<file path="src/rtl/systolic_feeder.sv">
// Skewed operand feeder for a 4x4 systolic array: buffers A and B, then
// streams row r of A delayed by r beats and column c of B delayed by c beats.

module systolic_feeder_lane #(
  parameter int DW   = 32,
  parameter int LANE = 0
) (
  input  logic [2:0]         k_i,
  input  logic [3:0][DW-1:0] elem_i,
  output logic [DW-1:0]      data_o
);
  logic [3:0] off;

  always_comb begin
    off    = {1'b0, k_i} - 4'(LANE);
    data_o = '0;
    if (k_i >= 3'(LANE) && off <= 4'd3) data_o = elem_i[off[1:0]];
  end
endmodule

module systolic_feeder #(
  parameter int DATA_WIDTH = 32
) (
  input  logic                  clk_i,
  input  logic                  rst_ni,
  input  logic                  wr_en_i,
  input  logic                  wr_sel_i,
  input  logic [3:0]            wr_addr_i,
  input  logic [DATA_WIDTH-1:0] wr_data_i,
  input  logic                  start_i,
  output logic                  busy_o,
  output logic                  done_o,
  output logic [DATA_WIDTH-1:0] left_o_0,
  output logic [DATA_WIDTH-1:0] left_o_4,
  output logic [DATA_WIDTH-1:0] left_o_8,
  output logic [DATA_WIDTH-1:0] left_o_12,
  output logic [DATA_WIDTH-1:0] up_o_0,
  output logic [DATA_WIDTH-1:0] up_o_1,
  output logic [DATA_WIDTH-1:0] up_o_2,
  output logic [DATA_WIDTH-1:0] up_o_3
);
  localparam int DW = DATA_WIDTH;

  typedef enum logic [1:0] {IDLE, STREAM, DONE} state_e;

  state_e              state_q, state_d;
  logic [2:0]          k_q, k_d;
  logic                ld_beat;
  logic                busy_q, done_q;
  logic [15:0][DW-1:0] a_q, b_q;
  logic [3:0][DW-1:0]  left_q, up_q, left_d, up_d;
  logic [3:0][DW-1:0]  left_beat, up_beat;
  logic [3:0][3:0][DW-1:0] col_elem;
  logic                wr_ok;

  // Writes only land while idle and not colliding with an accepted start.
  assign wr_ok = (state_q == IDLE) && wr_en_i && !start_i;

  always_comb begin
    state_d = state_q;
    k_d     = k_q;
    ld_beat = 1'b0;
    case (state_q)
      IDLE: if (start_i) begin
        state_d = STREAM;
        k_d     = 3'd0;
        ld_beat = 1'b1;
      end
      STREAM: if (k_q == 3'd6) begin
        state_d = DONE;
        k_d     = 3'd0;
      end else begin
        k_d     = k_q + 3'd1;
        ld_beat = 1'b1;
      end
      DONE:    state_d = IDLE;
      default: state_d = IDLE;
    endcase
  end

  // Lanes look at the next beat index so the outputs register the beat.
  for (genvar l = 0; l < 4; l++) begin : g_lane
    for (genvar j = 0; j < 4; j++) begin : g_col
      assign col_elem[l][j] = b_q[4*j + l];
    end
    systolic_feeder_lane #(.DW(DW), .LANE(l)) u_row (
      .k_i(k_d), .elem_i(a_q[4*l +: 4]), .data_o(left_beat[l])
    );
    systolic_feeder_lane #(.DW(DW), .LANE(l)) u_col (
      .k_i(k_d), .elem_i(col_elem[l]), .data_o(up_beat[l])
    );
  end

  assign left_d = ld_beat ? left_beat : '0;
  assign up_d   = ld_beat ? up_beat   : '0;

  always_ff @(posedge clk_i or negedge rst_ni) begin
    if (!rst_ni) begin
      state_q <= IDLE;
      k_q     <= 3'd0;
      busy_q  <= 1'b0;
      done_q  <= 1'b0;
      left_q  <= '0;
      up_q    <= '0;
      a_q     <= '0;
      b_q     <= '0;
    end else begin
      state_q <= state_d;
      k_q     <= k_d;
      busy_q  <= (state_d == STREAM);
      done_q  <= (state_d == DONE);
      left_q  <= left_d;
      up_q    <= up_d;
      if (wr_ok && !wr_sel_i) a_q[wr_addr_i] <= wr_data_i;
      if (wr_ok &&  wr_sel_i) b_q[wr_addr_i] <= wr_data_i;
    end
  end

  assign busy_o    = busy_q;
  assign done_o    = done_q;
  assign left_o_0  = left_q[0];
  assign left_o_4  = left_q[1];
  assign left_o_8  = left_q[2];
  assign left_o_12 = left_q[3];
  assign up_o_0    = up_q[0];
  assign up_o_1    = up_q[1];
  assign up_o_2    = up_q[2];
  assign up_o_3    = up_q[3];
endmodule

</file>
<file path="config.mk">
export PLATFORM = ihp-sg13g2
export DESIGN_NAME = systolic_feeder
export DESIGN_NICKNAME = d
export VERILOG_FILES = /design/src/rtl/systolic_feeder.sv
export SDC_FILE = /design/constraint.sdc
export NUM_CORES = 2
export LEC_CHECK = 0
export BUFFER_PORTS_ARGS = -buffer_cell sg13g2_buf_4
export CORE_MARGIN = 30
export CORE_UTILIZATION = 35
export DETAILED_ROUTE_END_ITERATION = 7
export PLACE_DENSITY = 0.5
export SLEW_MARGIN = 20
export SYNTH_ARGS = -nofsm -noshare
export SYNTH_HDL_FRONTEND = slang
export SYNTH_SLANG_ARGS = --single-unit
export TNS_END_PERCENT = 20
</file>
<file path="constraint.sdc">
create_clock -name clk_i -period 1.7 [get_ports clk_i]
set_clock_uncertainty 0.1 [all_clocks]
set_input_delay 0.085 -clock clk_i [delete_from_list [all_inputs] [get_ports clk_i]]
set_output_delay 0.085 -clock clk_i [all_outputs]
set_load 0.02 [all_outputs]
</file>
# Word-level counts from Yosys, hierarchy flattened
# Index checks and enable logic that the tools add are counted.
[classes]
add_sub_neg = 4
order_cmp = 13
eq_ne = 4
mux = 39
n_reduce_logical = 11
[op_table]
columns = ["cell", "count"]
rows = [
  ["$bwmux W512", 2],
  ["$mux W32", 17],
  ["$bmux W32 S2", 8],
  ["$mux W128", 2],
  ["$demux W32 S4", 1],
  ["$le A4 B2 Y1 const B", 3],
  ["$lt A2 B3 Y1 const B", 4],
  ["$logic_and A1 B1 Y1", 8],
  ["$sub A3 B2 Y4 const B", 2],
  ["$ge A3 B2 Y1 const B", 2],
  ["$mux W3", 2],
  ["$pmux W3 S2", 1],
  ["$lt A4 B5 Y1 const B", 1],
  ["$eq A2 B1 Y1 const B", 2],
  ["$ge A4 B1 Y1 const B", 1],
  ["$mux W2", 2],
  ["$pmux W2 S2", 1],
  ["$sub A3 B1 Y4 const B", 1],
  ["$add A3 B1 Y3 const B", 1],
  ["$eq A3 B3 Y1 const B", 1],
  ["$ge A3 B1 Y1 const B", 1],
  ["$le A3 B2 Y1 const B", 1],
  ["$eq A2 B2 Y1 const B", 1],
  ["$logic_not A1 Y1", 2],
  ["other kinds (3)", 4],
]
[word_totals]
regBits = 1287
out_inout_bits = 258
elab_cells = 115

# Depth between registers and ports, before layout
[depth]
word_depth = 8
depth_mapped = 11

# By module
# A second synthesis with hierarchy kept.
[unflattened]
cells_unflattened = 4339
area_unflattened_um2 = 105836.3
[modules_own_cells]
columns = ["mod", "instances", "cells_per_inst", "area_each_um2", "seq_area_each_um2"]
rows = [
  ["systolic_feeder", 1, 2945, 88767.6, 62950.6],
  ["systolic_feeder_lane (g_lane[1].u_col ...)", 2, 221, 2283.1, 0.0],
  ["systolic_feeder_lane (g_lane[2].u_col ...)", 2, 180, 2271.6, 0.0],
  ["systolic_feeder_lane (g_lane[3].u_col ...)", 2, 220, 2208.7, 0.0],
  ["systolic_feeder_lane (g_lane[0].u_col ...)", 2, 76, 1770.9, 0.0],
]

# Worst setup path after synthesis
# Ideal clock, no wire load.
[synth_path]
path_kind = "flip-flop to flip-flop"
from = "register done_o (netlist name)"
to = "register up_q (netlist bit up_o_2[24])"
setup_time_ns = 0.119
arrival_time_ns = 1.224
path_slack_ns = 0.257
path_stages_with_launch = 12
synth_period_minus_slack_ns = 1.443
cell_sequence = "dfrbpq_1 -> buf_8 -> nor2b_1 -> buf_4 -> a22oi_1 -> buf_4 -> nand2_1 -> buf_8 -> buf_8 -> buf_16 -> mux2_1 -> a21o_1"
[synth_lines]
columns = ["element", "line_no", "rtl"]
rows = [
  ["to (signal assigned)", "113", "up_q <= up_d;"],
  ["to (decl)", "51", "logic [3:0][DW-1:0] left_q, up_q, left_d, up_d;"],
]

# Worst setup path after layout
[layout_path]
from = "input wr_addr_i[1]"
to = "register a_q[451] in the netlist's numbering"
[layout_via]
elab_chain_len = 5
word_cells_on_any_way = 6
cone_classes = "order compare (2); mux (3); reduce/logical (1)"
[layout_rtl]
columns = ["element", "line_no", "rtl"]
rows = [
  ["from (decl)", "28", "input logic [3:0] wr_addr_i,"],
  ["$lt A4 B5 Y1 (not written as such) or $ge A4 B1 Y1 (tied branches)", "114", "if (wr_ok && !wr_sel_i) a_q[wr_addr_i] <= wr_data_i;"],
  ["$logic_and A1 B1 Y1 (not written as such)", "114", ""],
  ["$mux W32 (not written as such)", "114", ""],
  ["$demux W32 S4 (*)", "114", ""],
  ["$bwmux W512 (*)", "114", ""],
  ["to (signal, indexed assignment)", "114", ""],
  ["to (decl)", "50", "logic [15:0][DW-1:0] a_q, b_q;"],
]
# Mark *: on every way between the ends. The rest lies on a longest branch, timed or not.
# A chain may end at the register's enable or synchronous reset.

==> flow_summary.ini <==
[place]
portBuffers = 298
dpl.hpwl_um = 175000
place.gp.congestion = 0.499

[final_layout]
area_growth_pct = 17.2
drive_above_1_share = 0.168
fill_cells = 17361
nNetsFinal = 5548

[min_path]
hold_path_end = a_q[335]
hp-class = in2reg
min_path_cells = 3
worst_hold_startpoint = wr_data_i[15]

[routing]
wl_metal4_um = 1500
metal2Wirelength_um = 115000
vias = 35573
dr_wl_metal3_um = 112000
vias_per_cell = 6.46
drt_iter0_drc = 1389
drc_errors = 0
ant_nets = 0
dr.pass1.iters = 4
avgRoutedWirePerCell_um = 41.4
postRouteWirelength_um = 228000

[sta]
worst_pin_slew_ps = 340
drv_fanout = 2
final_max_slew_viol_count = 0
finalSetupViolations = 0
fin_crit_ps = 1660
timing.hold.ws_ps = 163
rsz0062_at_grt = yes
relSlewSlack = 0.864
setup-tns-final_ps = 0
hold_violations = 0
period_share = 0.974
max_clock_freq_ghz = 0.604

[grt]
grt_max_degree = 17
grt_overflow = 0
grt_pass1_wl_um = 330000
grtUsageTotal = 0.0777
antenna_found_initial = 6
grt_pass1_vias = 40168

[pwr]
powerDensity_nw_per_um2 = 735
leakagePower_nw = 12100
vdd_drop_max_uv = 15900
total_power_w = 0.0917

[die]
n_tap_cell = 0
die_w_um = 612
dieHeight_um = 612
dieArea_um2 = 374000
initial_utilization = 0.353
core_um2 = 302000
ios = 299
row_count = 145

[worst_setup_path]
start_kind = input port
reg2reg_to = b_q[42]
required_ps = 1910
arrival_ps = 1860
reg2reg_depth = 9
r2r-start = done_o
endpoint_kind = register
critical_path.max_fanout = 9
rrSetupSlack_ps = 90
crit_type = in2reg

[clock_network]
root_buffer = buf_16
clk_pin_slew_ps = 20
htree_num_levels = 5
clock_sinks = 1285
clkLatencyLatePin_ps = 440
tritoncts = done
clockBufferDepth = 4
cts_buffers = 210

[job]
drv_cap = 0

[yosys]
yosysSeqAreaShare = 0.591
syn_area_um2 = 106000
ys_warn_count = 1
synth.ff_latch_count = 1285
avgSynthCellArea_um2 = 24.1
ys_types = 28
syn_nets = 4451
synth_cells = 4410

[outcome]
outcome = complete, but fails checks
violations = max-fanout violations
## power breakdown
group,total [W],internal [W],switching (W)
sequential,0.0461,0.0451,0.000974
clock,0.0275,0.0181,0.00935
combinational,0.0181,0.00875,0.00939
## stage by stage
step	cell area [um^2]	worst slack [ps]	util	instances
5_1_grt	125000	-14.1	0.413	5508
3_3_place_gp	114000	-5.85	0.378	5246
3_5_place_dp	114000	-38.4	0.379	5249
6_report	125000	44.0	0.413	5510
4_1_cts	125000	-34.0	0.413	5501
2_1_floorplan	106000	257	-	4410
## worst max path at each step
stage / from / end / cells after the start
detailed placement: state_q[0] / up_o_2[26] / 10
floorplan: done_o / up_o_2[24] / 11
global route: k_q[0] / left_o_8[17] / 10
global placement: state_q[0] / up_o_0[30] / 7
finish: wr_addr_i[1] / a_q[451] / 8
CTS: state_q[0] / up_o_2[29] / 10
## flip-flops by register name, indices dropped and copies added, names as in the netlist
signal / flops
a_q: 512
left_o_0: 32
state_q: 1
k_q: 3
up_o_3: 32
up_o_2: 32
up_o_0: 32
left_o_12: 32
b_q: 512
up_o_1: 32
done_o: 1
left_o_4: 32
left_o_8: 32
## repair_timing
item	in CTS	in global routing
setup buffers	0	6
gates resized for setup	5	24
hold buffers	40	0
pin swaps	0	5
endpoints found under the setup margin	16	348
endpoints found under the hold margin	873	0
## kinds of logic (layout without fill, tap and decap cells)
logic type,Yosys count,in the layout,share of synthesized area
other,0,3,0
DFF,1285,1285,0.591
AOI/OAI and AO/OA,775,775,0.0836
muxes,1280,1280,0.218
xor gates and xnor gates,2,2,0.000273
buffers and inverters,742,1839,0.0784
and+or+nand+nor,326,326,0.0284
## cell type report
| class | instances | area (um^2) | share of cell area |
|---|---|---|---|
| diodes | 3 | 16.3 | 0.000131 |
| repair buffers | 1365 | 15600 | 0.125 |
| multi-input cells | 2383 | 35200 | 0.282 |
| clock buffers | 212 | 9590 | 0.0769 |
| inverters | 262 | 1430 | 0.0114 |
| flip-flops and latches | 1285 | 63000 | 0.505 |
## layout by cell type, fill, tap and decap left out, drive strengths merged
cell type    count
xnor2            1
nand3          263
nand2           17
a21oi          257
antennanp        3
nand2b          10
nor2b            6
a22oi            2
inv            262
nor3             8
dfrbpq        1285
dlygate4sd3     40
nand3b           1
nor2            18
a21o           513
or2              1
xor2             1
mux2          1280
and3             1
nor4             1
buf           1537
o21ai            3
## Yosys cell counts, drive strengths merged
| library cell | n | area, um^2 |
|---|---|---|
| or2 | 1 | 9.07 |
| nor3 | 8 | 123 |
| xor2 | 1 | 14.5 |
| nand3 | 263 | 2390 |
| xnor2 | 1 | 14.5 |
| inv | 262 | 1430 |
| and3 | 1 | 12.7 |
| a21oi | 257 | 2330 |
| o21ai | 3 | 27.2 |
| nand2 | 17 | 123 |
| buf | 480 | 6920 |
| dfrbpq | 1285 | 63000 |
| a21o | 513 | 6520 |
| nand2b | 10 | 102 |
| nor2b | 6 | 58.1 |
| a22oi | 2 | 21.7 |
| nand3b | 1 | 12.7 |
| mux2 | 1280 | 23200 |
| nor2 | 18 | 171 |
| nor4 | 1 | 21.8 |
## per-layer routing
metal | GRT usage | vias to the layer above | part of all wire
Metal2 | 0.174 | 16798 | 0.50
Metal5 | 0.0000902 | - | 0.00041
Metal4 | 0 | 4 | 0.0066
Metal3 | 0.139 | 207 | 0.49
Metal1 | - | 18564 | -
## critical path, stage by stage
cell and delay [ps]:
dlygate4sd3_1 410, buf_4 150, nor2b_1 210, dlygate4sd3_1 470
nand2_1 90, buf_8 120, buf_2 170, mux2_1 170
No activity file was read; power rests on OpenSTA's default activity.
